File: src/rtl/rgbc_pkg.sv
// Shared types, channel ids and the saturating-add helper for the RGBC sample generator.
package rgbc_pkg;

  localparam int DATA_W_DEF = 16;

  typedef enum logic [2:0] {
    IDLE,
    CAPTURE,
    SUM,
    SEND,
    GAP
  } state_t;

  localparam logic [2:0] CH_C   = 3'd0;
  localparam logic [2:0] CH_R   = 3'd1;
  localparam logic [2:0] CH_G   = 3'd2;
  localparam logic [2:0] CH_B   = 3'd3;
  localparam logic [2:0] CH_CHK = 3'd4;

  // Clamp a wide sum to the largest value representable in w bits (w <= 32).
  function automatic logic [31:0] sat_to_width(input logic [33:0] sum, input int unsigned w);
    logic [33:0] max_val;
    max_val = (34'd1 << w) - 34'd1;
    return (sum > max_val) ? max_val[31:0] : sum[31:0];
  endfunction

endpackage

File: src/rtl/rgbc_sat_sum.sv
// Combinational three-input adder that saturates at the all-ones DATA_W value.
module rgbc_sat_sum
  import rgbc_pkg::*;
#(
  parameter int DATA_W = DATA_W_DEF
) (
  input  logic [DATA_W-1:0] a,
  input  logic [DATA_W-1:0] b,
  input  logic [DATA_W-1:0] c,
  output logic [DATA_W-1:0] sum
);

  logic [DATA_W+1:0] wide;

  // Two guard bits are enough for three addends, so the wide sum never overflows.
  assign wide = {2'b00, a} + {2'b00, b} + {2'b00, c};
  assign sum  = DATA_W'(sat_to_width(34'(wide), DATA_W));

endmodule

File: src/rtl/rgbc_sample_gen.sv
// Emulated colour-sensor frame generator: captures LFSR words into R/G/B, streams C,R,G,B beats.
// Optional checksum beat (C^R^G^B, ch_id=4) is enabled by defining RGBC_FRAME_CHECKSUM_EN.
module rgbc_sample_gen
  import rgbc_pkg::*;
#(
  parameter int DATA_W     = DATA_W_DEF,
  parameter int GAP_CYCLES = 4,
  parameter int CNT_W      = 8
) (
  input  logic              clk,
  input  logic              rst_n,
  input  logic              start,
  input  logic [1:0]        gain,
  input  logic [DATA_W-1:0] rnd_data,
  output logic              rnd_en,
  output logic [DATA_W-1:0] ch_data,
  output logic [2:0]        ch_id,
  output logic              ch_valid,
  input  logic              ch_ready,
  output logic              frame_last,
  output logic [CNT_W-1:0]  frame_cnt,
  output logic              busy
);

  localparam int GAP_W = (GAP_CYCLES > 1) ? $clog2(GAP_CYCLES) : 1;
  localparam logic [GAP_W-1:0] GAP_LAST = GAP_W'((GAP_CYCLES > 0) ? GAP_CYCLES - 1 : 0);

  state_t            state;
  logic [1:0]        cap_idx;
  logic [1:0]        gain_q;
  logic [GAP_W-1:0]  gap_cnt;
  logic [DATA_W-1:0] r_q;
  logic [DATA_W-1:0] g_q;
  logic [DATA_W-1:0] b_q;
  logic [DATA_W-1:0] c_sum;
  logic [DATA_W-1:0] shifted;
`ifdef RGBC_FRAME_CHECKSUM_EN
  logic [DATA_W-1:0] c_q;
`endif

  assign shifted = rnd_data >> gain_q;

  rgbc_sat_sum #(.DATA_W(DATA_W)) u_sat_sum (
    .a  (r_q),
    .b  (g_q),
    .c  (b_q),
    .sum(c_sum)
  );

  // Outputs are registered alongside the state so each one changes only on a transition.
  always_ff @(posedge clk or negedge rst_n) begin
    if (!rst_n) begin
      state      <= IDLE;
      cap_idx    <= 2'd0;
      gain_q     <= 2'd0;
      gap_cnt    <= '0;
      r_q        <= '0;
      g_q        <= '0;
      b_q        <= '0;
`ifdef RGBC_FRAME_CHECKSUM_EN
      c_q        <= '0;
`endif
      rnd_en     <= 1'b0;
      ch_data    <= '0;
      ch_id      <= CH_C;
      ch_valid   <= 1'b0;
      frame_last <= 1'b0;
      frame_cnt  <= '0;
      busy       <= 1'b0;
    end else begin
      case (state)
        IDLE: begin
          if (start) begin
            state   <= CAPTURE;
            cap_idx <= 2'd0;
            gain_q  <= gain;
            rnd_en  <= 1'b1;
            busy    <= 1'b1;
          end
        end
        CAPTURE: begin
          case (cap_idx)
            2'd0:    r_q <= shifted;
            2'd1:    g_q <= shifted;
            default: b_q <= shifted;
          endcase
          if (cap_idx == 2'd2) begin
            state   <= SUM;
            cap_idx <= 2'd0;
            rnd_en  <= 1'b0;
          end else begin
            cap_idx <= cap_idx + 2'd1;
          end
        end
        SUM: begin
`ifdef RGBC_FRAME_CHECKSUM_EN
          c_q        <= c_sum;
`endif
          ch_data    <= c_sum;
          ch_id      <= CH_C;
          ch_valid   <= 1'b1;
          frame_last <= 1'b0;
          state      <= SEND;
        end
        SEND: begin
          if (ch_ready) begin
            if (frame_last) begin
              ch_valid   <= 1'b0;
              frame_last <= 1'b0;
              ch_id      <= CH_C;
              ch_data    <= '0;
              frame_cnt  <= frame_cnt + CNT_W'(1);
              if (!start) begin
                state <= IDLE;
                busy  <= 1'b0;
              end else if (GAP_CYCLES == 0) begin
                state   <= CAPTURE;
                cap_idx <= 2'd0;
                gain_q  <= gain;
                rnd_en  <= 1'b1;
              end else begin
                state   <= GAP;
                gap_cnt <= '0;
              end
            end else begin
              case (ch_id)
                CH_C: begin
                  ch_data <= r_q;
                  ch_id   <= CH_R;
                end
                CH_R: begin
                  ch_data <= g_q;
                  ch_id   <= CH_G;
                end
                CH_G: begin
                  ch_data <= b_q;
                  ch_id   <= CH_B;
`ifndef RGBC_FRAME_CHECKSUM_EN
                  frame_last <= 1'b1;
`endif
                end
`ifdef RGBC_FRAME_CHECKSUM_EN
                CH_B: begin
                  ch_data    <= c_q ^ r_q ^ g_q ^ b_q;
                  ch_id      <= CH_CHK;
                  frame_last <= 1'b1;
                end
`endif
                default: ;
              endcase
            end
          end
        end
        GAP: begin
          // Dropping start here abandons the pending frame before any word is consumed.
          if (!start) begin
            state <= IDLE;
            busy  <= 1'b0;
          end else if (gap_cnt == GAP_LAST) begin
            state   <= CAPTURE;
            cap_idx <= 2'd0;
            gain_q  <= gain;
            rnd_en  <= 1'b1;
          end else begin
            gap_cnt <= gap_cnt + GAP_W'(1);
          end
        end
        default: begin
          state <= IDLE;
          busy  <= 1'b0;
        end
      endcase
    end
  end

endmodule

File: config.mk
export PLATFORM = ihp-sg13g2
export DESIGN_NAME = rgbc_sample_gen
export DESIGN_NICKNAME = d
export VERILOG_FILES = /design/src/rtl/rgbc_pkg.sv /design/src/rtl/rgbc_sat_sum.sv /design/src/rtl/rgbc_sample_gen.sv
export SDC_FILE = /design/constraint.sdc
export NUM_CORES = 1
export LEC_CHECK = 0
export ABC_AREA = 1
export BUFFER_PORTS_ARGS = -buffer_cell sg13g2_buf_2
export CAP_MARGIN = 10
export CORE_ASPECT_RATIO = 0.75
export CORE_MARGIN = 20
export CORE_UTILIZATION = 42
export DETAILED_ROUTE_END_ITERATION = 7
export PLACE_DENSITY = 0.59
export SLEW_MARGIN = 5
export SYNTH_ARGS = -nofsm -noshare
export SYNTH_HDL_FRONTEND = slang
export SYNTH_SLANG_ARGS = --single-unit
File: constraint.sdc
create_clock -name clk -period 2.5 [get_ports clk]
set_input_delay 0.375 -clock clk [delete_from_list [all_inputs] [get_ports clk]]
set_output_delay 0.375 -clock clk [all_outputs]
set_load 0.1 [all_outputs]
======== Yosys cells after proc, flatten, opt, wreduce, memory -nomap -nowiden ========
Index checks and enable logic that the tools add are counted.
storage, ports and cells
  input port bits ......................... 22
  register bits ........................... 88
operators by class
  reductions and logical operators ........ 22
  mux-type cells .......................... 47
  bitwise logic cells ..................... 2
  equal/unequal tests ..................... 19
  shift operators ......................... 1
  add/sub/neg operators ................... 5
  magnitude comparators ................... 1
operators with widths
  kind                                                              number
  two-way mux 16 bit                                                3
  case mux 16 bit (3 select lines)                                  1
  case mux 16 bit (2 select lines)                                  1
  two-way mux 3 bit                                                 9
  two-way mux 2 bit                                                 11
  adder 17 x 16 -> 18 bit                                           1
  greater-than comparator 18 x 16 -> 1 bit (second input constant)  1
  adder 16 x 16 -> 17 bit                                           1
  != test 2 bit (second input constant)                             8
  right shift 16 x 2 -> 16 bit                                      1
  case mux 3 bit (5 select lines)                                   1
  two-way mux 1 bit                                                 12
  AND reduction 4 bit                                               3
  AND reduction 5 bit                                               2
  equality test 3 x 2 -> 1 bit (second input constant)              3
  case mux 3 bit (3 select lines)                                   1
  AND reduction 3 bit                                               3
  adder 8 x 1 -> 8 bit (second input constant)                      1
  case mux 2 bit (2 select lines)                                   2
  AND reduction 2 bit                                               4
  equality test 3 x 1 -> 1 bit (second input constant)              2
  zero test 3 bit                                                   2
  case mux 2 bit (3 select lines)                                   1
  case mux 3 bit (2 select lines)                                   1
  15 further kinds                                                  22

======== Logic depth before layout (Yosys ltp) ========
Gate-level depths: netlist of the first run.
  depth after elaboration ................. 5
  depth in mapped cells ................... 27
  gate-level depth less buffers ........... 27

======== Hierarchy ========
Synthesis of the first run repeated with hierarchy kept, for this count alone.
unflattened totals
  cells, all modules ...................... 779
  area total of the unflattened synthesis .. 10,583.3 um^2
modules (own cells, without submodules)
  module           cells an instance  times used  area an instance (um^2)
  rgbc_sample_gen  573                1           8,549.4
  rgbc_sat_sum     206                1           2,033.9

======== Worst setup path after synthesis of the first run ========
OpenSTA, ideal clock, no wires.
  path type ............................... reg-to-reg
  start point ............................. reg r_q[1]
  end point ............................... reg ch_data[14]
  cell stages (with the launch flop) ...... 27
  setup slack ............................. 0.463 ns
  library setup time ...................... 0.124 ns
  arrival time ............................ 1.914 ns
  period minus slack after synthesis ...... 2.037 ns
  buffers on the path ..................... 2
  path through ............................ dfrbpq_1 buf_16 xnor2_1 nand2_2 nand3_1 o21ai_1 nand2_2 nand2_2 nand2_2 nand2_2 nand2_2 nand2_2 nand2_2 nand3_1 nand3_1 nand2_2 nand3_1 nand2_2 nand3_1 nand2_2 nand2_2 nand2_2 a21oi_2 buf_8 nand2_2 nand2_2 a21oi_2
on the way
  longest elaborated chain between the ends .. 5
RTL lines
  what                                      RTL line                text
  start: declaration                        rgbc_sample_gen.sv:32   logic [DATA_W-1:0] r_q;
  start signal: assignment                  rgbc_sample_gen.sv:83   2'd0: r_q <= shifted;
  adder 16 x 16 -> 17 bit (*)               rgbc_sat_sum.sv:16      assign wide = {2'b00, a} + {2'b00, b} + {2'b00, c};
  adder 17 x 16 -> 18 bit (*)               rgbc_sat_sum.sv:16
  greater-than comparator 18 x 16 -> 1 bit  rgbc_pkg.sv:24          return (sum > max_val) ? max_val[31:0] : sum[31:0];
  two-way mux 16 bit (*)                    rgbc_pkg.sv:24
  case mux 16 bit (2 select lines) (*)      rgbc_sample_gen.sv:71   case (state)
  end signal: assignment                    rgbc_sample_gen.sv:99   ch_data <= c_sum;
  end signal: assignment                    rgbc_sample_gen.sv:128  ch_data <= r_q;
  end signal: assignment                    rgbc_sample_gen.sv:132  ch_data <= g_q;
  end: declaration                          rgbc_sample_gen.sv:16   output logic [DATA_W-1:0] ch_data,
Mark *: on every way between the ends. The rest lies on a longest branch, timed or not.
A chain may end at the register's enable or synchronous reset.

======== Worst setup path after layout of the first run ========
  start point ............................. reg r_q[1]
  end point ............................... reg ch_data[0]
on the way
  longest elaborated chain between the ends .. 5
RTL lines
  what                                      RTL line
  adder 16 x 16 -> 17 bit                   rgbc_sat_sum.sv:16
  adder 17 x 16 -> 18 bit                   rgbc_sat_sum.sv:16
  greater-than comparator 18 x 16 -> 1 bit  rgbc_pkg.sv:24
  two-way mux 16 bit                        rgbc_pkg.sv:24
  case mux 16 bit (2 select lines)          rgbc_sample_gen.sv:71
No other way between the ends.

==> results of run 1 <==
-- worst max path at each step --
stage / startpoint / end / slack [ps] / cells after the start
global placement: b_q[0] / ch_data[2] / 300 / 25
CTS: r_q[1] / ch_data[0] / 180 / 25
floorplan: r_q[1] / ch_data[14] / 460 / 26
finish: r_q[1] / ch_data[0] / 220 / 25
detailed placement: g_q[1] / ch_data[0] / 190 / 25
global route: r_q[1] / ch_data[9] / -7 / 25
-- per-layer routing --
metal | vias up | global-route usage | part of all wire
Metal1 | 2496 | - | -
Metal2 | 2128 | 0.143 | 0.45
Metal3 | 50 | 0.132 | 0.54
Metal4 | 0 | 0 | 0.015
Metal5 | - | 0 | 0
-- cell usage after synthesis (3+ instances only) --
library cell     instances
sg13g2_nor2b_1          18
sg13g2_nand3_1          12
sg13g2_nor3_1            8
sg13g2_a21o_1            4
sg13g2_a21oi_1          92
sg13g2_dfrbpq_1         87
sg13g2_nand2_2          35
sg13g2_nand2_1          89
sg13g2_mux2_1            8
sg13g2_a21oi_2          11
sg13g2_and2_1            3
sg13g2_o21ai_1          40
sg13g2_buf_1            25
sg13g2_inv_1            57
sg13g2_xnor2_1          31
sg13g2_a22oi_1          18
sg13g2_nor2_1          102
sg13g2_xor2_1           20
sg13g2_nand2b_1         22
-- kinds of logic (layout without fill, tap and decap cells) --
logic type,after synthesis,count (layout),synth area share
AND/OR/NAND/NOR,292,292,0.243
AO/OA/AOI/OAI,165,165,0.164
buffers and inverters,88,189,0.0659
flip-flops,87,87,0.436
XOR/XNOR,51,51,0.0757
multiplexers,8,8,0.0149
other,1,1,0.000743
-- registers in the layout, summed over array words and instances, names as in the netlist --
name        cells
ch_id           2
ch_valid        1
ch_data        16
g_q            16
frame_last      1
r_q            16
gain_q          2
frame_cnt       8
gap_cnt         2
busy            1
rnd_en          1
state           3
b_q            16
cap_idx         2
-- stage by stage --
step	util	setup WS [ps]	hold slack, ps	instances	setup TNS [ps]
2_1_floorplan	-	463	274	692	0
4_1_cts	0.491	175	241	790	0
6_report	0.492	224	260	793	0
5_1_grt	0.492	-6.81	228	793	-12.6
3_3_place_gp	0.455	297	268	764	0
3_5_place_dp	0.455	190	275	764	0
-- area by class of cell --
cell class	instances	area (um2)	area share
Inverter	59	325	0.0293
Timing Repair Buffer	104	847	0.0763
Tie cell	1	7.26	0.000654
Multi-Input combinational cell	516	4860	0.438
Clock buffer	17	749	0.0675
Clock inverter	9	49.0	0.00441
Sequential cell	87	4260	0.384
-- worst min-delay path, delay by kind of cell --
family / cells / cell delay (ps)
simple gates: 1 / 60
compound gates: 1 / 30
buf+inv: 1 / 60
==> summary.md, run 1 <==
The worst-case reg-to-reg path depth is 25, and the fraction of final layout cells with drive strength greater than 1 is 0.148. The congestion estimate from routability-driven global placement came to 0.519. The logs give 0.436 for the register area share after synthesis and 0 for the remaining global-route overflow. The placed instances occupy a cell area of 10,300 um2.

Worst-margin pin slew: 502 ps. The count of input and output buffers is 51, and the final clock skew is 5.32 ps. At the worst endpoint, the required time is 2680 ps. In this run the most critical hold path is launched from gain[1]. The clock sink count is 87, and the area growth from synthesis to final layout is 13.6%.

The number of endpoints with negative hold slack in the final report was 0. The number of buffers and inverters on the critical path is 1, and the initial core utilization is 0.433. The total of cells resized after clock tree synthesis came out at 0.

The yosys synthesis warning count is 1. The violation count after the first detailed-routing iteration is 163. After detailed routing, the Metal3 layer carries 9790 um of wire. Entering global routing, the biggest net connects 17 pins. The run finished, with violations left. The routed length per placed instance came out at 23.0 um. Family of cells with the greatest summed delay on the critical path: simple AND/OR/NAND/NOR gates. In the detailed route, the total length drawn on Metal4 is 268 um. The most used flip-flop cell after synthesis is sg13g2_dfrbpq_1. The arrival time at the worst endpoint is 2450 ps, and the die outline area is 37,200 um2.

TritonCTS built the clock tree. By area the synthesized netlist is led by sg13g2_dfrbpq_1 (44%), sg13g2_a21oi_1 (8.5%), sg13g2_nor2_1 (7.6%). The first global-routing pass estimated 29,600 um of wire. The clock passes through at most 2 buffers. Max-cap violations in this run came to 0.

The tools report the synthesized netlist cell count as 692. Hold repair after CTS inserted 0 buffers. STA classifies the critical path startpoint as a register.

Setup violations remaining at the end of the flow were counted as 0. The finished cells cover 11,100 um2. The H-tree was split into 4 levels. The worst hold path belongs to the class primary input to register.

The minimum clock period is 2280 ps. The cell sitting at the root of the clock tree is a sg13g2_buf_8. For the number of max-fanout violations in the final report, the log shows 1. The via count of the first global-routing pass was 5,011; the vias after detailed routing was 4,674.

Synthesis produced a netlist with a net count of 714. Most frequent standard cell in the layout excluding fill and tap cells: sg13g2_nor2_1. The worst register-to-register path begins at r_q[1]. The final period utilization came out at 0.910. In this design, the stage delay of the slowest critical-path cell is 260 ps. The logs give 34 for the number of placement rows and 0.800 for the worst slew margin relative to its limit. The share of the synthesized area in the top cell type came out at 0.436. For this block, wires on Metal2 add up to 8180 um.

Maximum fanout encountered on the critical timing path: 8. Among the stages of the critical path, the cell type that occurs most often is sg13g2_nand2_2. The repair_antennas step left the layout with diodes totalling 0.

The largest total area in the synthesized netlist belongs to sg13g2_dfrbpq_1. The final reports fail on max-fanout violations. Measured along the x axis, the die boundary spans 216 um.

The synthesized netlist contains 26 unique library cells. The number of design rule violations left after detail routing was 0. The clock insertion delay at the later pin of the skew report was 300 ps; the y dimension of the die was 172 um. The worst hold path terminates at gain_q[1].

Count of filler cells inserted in the layout: 1,370. Sum of net half-perimeters after detailed placement: 14,700 um. For this run, the top clock speed supported by timing is 0.439 GHz.

The run gives 808 as the final-stage net count. The run gives 4 as the total iterations of the first detailed-routing run. End of the worst register-to-register path: ch_data[0]. In this run, CTS created clock tree buffers numbering 17.

The critical path is of the register to register type. The region available for standard cell placement spans 22,600 um2. The tools report the element type at the critical path end as a register.

During tapcell insertion the tool placed 0 well taps. Once detail routing completed, the nets flagged for antenna violations numbered 0. A synthesized cell averages 14.1 um2. The tools report the flop-to-flop setup slack as 220 ps.

In the routed layout, each cell is associated on average with a via count of 5.89. Worst hold path stage count: 3. The post-synthesis sequential element count was 87.

The top cell types in the final layout, fill and taps aside, are sg13g2_nor2_1 (102), sg13g2_a21oi_1 (92), sg13g2_nand2_1 (89). During I/O placement, the number of pins put on the boundary was 53. For the number of pins with negative max-slew slack in the final report, the log shows 0. The largest individual stage delay along the critical path comes from the cell sg13g2_dfrbpq_1. For the post-CTS setup-driven buffer insertion count, the log shows 0. The overall track demand over capacity in global routing is 0.0686, and the clock transition at the registers of the reported paths is 30 ps. The cell area after technology mapping is 9770 um2. The initial antenna violation count was 0. The total wire length was 18,200 um.
Power of run 1 is not shown: default switching activity piles up to over one toggle a cycle in this logic, so the estimate is an artifact.
==> inputs of run 2 (changes only) <==
--- a/config.mk
+++ b/config.mk
@@ -10,9 +10,9 @@
 export CAP_MARGIN = 10
 export CORE_ASPECT_RATIO = 0.75
 export CORE_MARGIN = 20
-export CORE_UTILIZATION = 42
+export CORE_UTILIZATION = 40
 export DETAILED_ROUTE_END_ITERATION = 7
-export PLACE_DENSITY = 0.59
+export PLACE_DENSITY = 0.56
 export SLEW_MARGIN = 5
 export SYNTH_ARGS = -nofsm -noshare
 export SYNTH_HDL_FRONTEND = slang
==> run 2 against run 1 <==
Against the previous run:
- the run still ends with max-fanout violations unresolved
- critical path depth is the same
- clock-buffer cell count is the same
- clock skew hardly changed
- first-iteration DRC count is 7.4% lower
- core utilization decreased by 2.4 points
- die area up 3.9%
- via count fell by 1.8%
- highest routed layer unchanged
==> summary.md, run 2 (same netlist as run 1, synthesis figures left out) <==
For the worst setup path, the data required time is 2670 ps. The final period utilization works out to 0.891. The cell repeated most along the worst path is sg13g2_nand2_2. The flow ran to the end, but the final reports show violations. The vias after detailed routing is 4,591. Count of input and output buffers: 51. Setup repair after global routing left no endpoint under its margin. Clock skew on the completed layout was measured at 5.11 ps.

The first global-routing pass estimated 29,400 um of wire. Count of inserted tapcells: 0. The run gives 0 as the number of pins with negative max-slew slack in the final report. The final reports fail on max-fanout violations. The die extent in x is 221 um. The repair_antennas step left the layout with diodes totalling 0. The region available for standard cell placement spans 23,800 um2. The final setup violation count was 0; the clock transition at the registers of the reported paths was 30 ps. The maximum fanout encountered on the critical timing path works out to 8. The filler cells instantiated in the layout total 1,463. Most frequent standard cell in the layout excluding fill and tap cells: sg13g2_nor2_1. The top cell types in the final layout, fill and taps aside, are sg13g2_nor2_1 (102), sg13g2_a21oi_1 (92), sg13g2_nand2_1 (88). The clock insertion delay at the later pin of the skew report was 290 ps. Among all stages on the critical path, the largest delay is contributed by sg13g2_dfrbpq_1.

The number of buffers and inverters on the critical path is 1, and the highest achievable clock rate is 0.449 GHz. The worst-margin pin slew was 537 ps. The number of top-level pins came out at 53. Summed over all layers, the routed wires come to 18,600 um. The run gives 17 as the number of buffers inserted during clock tree synthesis.

The critical register-to-register path startpoint is r_q[0]. Relative to the synthesized area, the layout overhead comes to 13.8%. The clock passes through at most 2 buffers. The worst slew margin relative to its limit is 0.786, and the final weighted congestion of routability-driven global placement is 0.502.

The number of endpoints with negative hold slack in the final report is 0, and the number of design rule violations left after detail routing is 0. The run gives 4,801 as the via count of the first global-routing pass. The critical path startpoint category is a register. Once detail routing completed, the nets flagged for antenna violations numbered 0. The y dimension of the die came out at 175 um. The logs give 0 for the remaining global-route overflow and 4 for the depth of the CTS H-tree. The logs give 151 for the violation count after the first detailed-routing iteration and 87 for the clock sink count. For the number of buffers inserted for hold repair after clock tree synthesis, the log shows 0. The sum of net half-perimeters after detailed placement was 15,100 um. The accumulated negative setup slack came out at 0 ps. After floorplanning, the core was divided into 35 placement rows. TritonCTS built the clock tree. Dividing the detail-routed wire length by the instance count gives 23.4 um. The tools report the launch instance of the worst min-delay path as gain[1]. The minimum clock period came out at 2230 ps. The maximum number of pins on one net before global-route repair was 17. The overall track demand over capacity in global routing is 0.0659, and the die outline area is 38,700 um2. Grouping stages by cell kind, the critical path spends the most delay in simple AND/OR/NAND/NOR gates. For the total iterations of the first detailed-routing run, the log shows 4. The element type at the critical path end was a register. For the worst setup path, the data arrival time is 2400 ps. The tree is rooted in a sg13g2_buf_8. The fraction of final layout cells with drive strength greater than 1 is 0.155. The logs give 1 for the number of max-fanout violations in the final report and 0 for the initial antenna violation count.

For this run, the post-layout net count is 810. The average via count per standard cell was 5.77. The tool flagged a number of max-cap violations equal to 0.

In this design, the stage delay of the slowest critical-path cell is 220 ps. The classification of the worst-slack hold path was primary input to register. The launch point of the worst path was r_q[0]. Type of the worst setup path: register to register.

The initial core utilization was 0.410.
[run 2: metrics by stage]
stage | cell area (um2) | std cells | utilization | setup WS, ps | hold slack (ps)
2_1_floorplan | 9770 | 692 | - | 463 | 274
3_3_place_gp | 10300 | 765 | 0.432 | 333 | 269
3_5_place_dp | 10300 | 765 | 0.432 | 231 | 280
4_1_cts | 11100 | 791 | 0.466 | 202 | 249
5_1_grt | 11100 | 795 | 0.467 | 11.9 | 258
6_report | 11100 | 795 | 0.467 | 273 | 263
[run 2: worst reg2reg max path, stage delays in order, from the launching register on]
cell and delay [ps]:
sg13g2_dfrbpq_1 220, sg13g2_nor2_2 60, sg13g2_o21ai_1 120, sg13g2_nand3_1 180
sg13g2_o21ai_1 180, sg13g2_nand2_2 70, sg13g2_nand2_2 50, sg13g2_nand2_2 50
sg13g2_nand2_2 40, sg13g2_nand2_2 50, sg13g2_nand2_2 40, sg13g2_nand2_2 50
sg13g2_nand3_1 60, sg13g2_nand3_1 110, sg13g2_nand2_2 50, sg13g2_nand3_1 110
sg13g2_nand2_2 60, sg13g2_nand3_1 90, sg13g2_nand2_2 60, sg13g2_nand2_2 50
sg13g2_nand2_2 40, sg13g2_a21oi_2 70, sg13g2_buf_2 150, sg13g2_nand2_2 50
sg13g2_nand2_2 50, sg13g2_a21oi_2 60
[run 2: final cells by class]
class	count	area, um2	area share
clock buffers	17	749	0.0673
clock inverters	9	49.0	0.00440
inverters	59	325	0.0292
multi-input cells	516	4860	0.437
flip-flops and latches	87	4270	0.383
tie cells	1	7.26	0.000652
repair buffers	106	867	0.0779
[run 2: final timing paths]
path,to,slack (ps),cells after the start
max,ch_data[0],270,25
min,gain_q[1],260,3
max reg2reg,ch_data[0],270,25
min reg2reg,frame_cnt[3],290,1
max in group asynchronous,b_q[0],1520,4
min in group asynchronous,frame_last,290,1
[run 2: per-layer routing]
layer / global-route usage / wire length, um / share of wire / vias up
Metal1: - / - / - / 2499
Metal2: 0.135 / 8480 / 0.46 / 2050
Metal5: 0 / 0 / 0 / -
Metal4: 0 / 149 / 0.0080 / 0
Metal3: 0.129 / 9940 / 0.54 / 42
[run 2: what timing repair did]
item                                    CTS  global route
setup buffers                             0             4
endpoints found under the setup margin    0             6
resized for setup                         0             4
Power of run 2 is left out for the same reason.
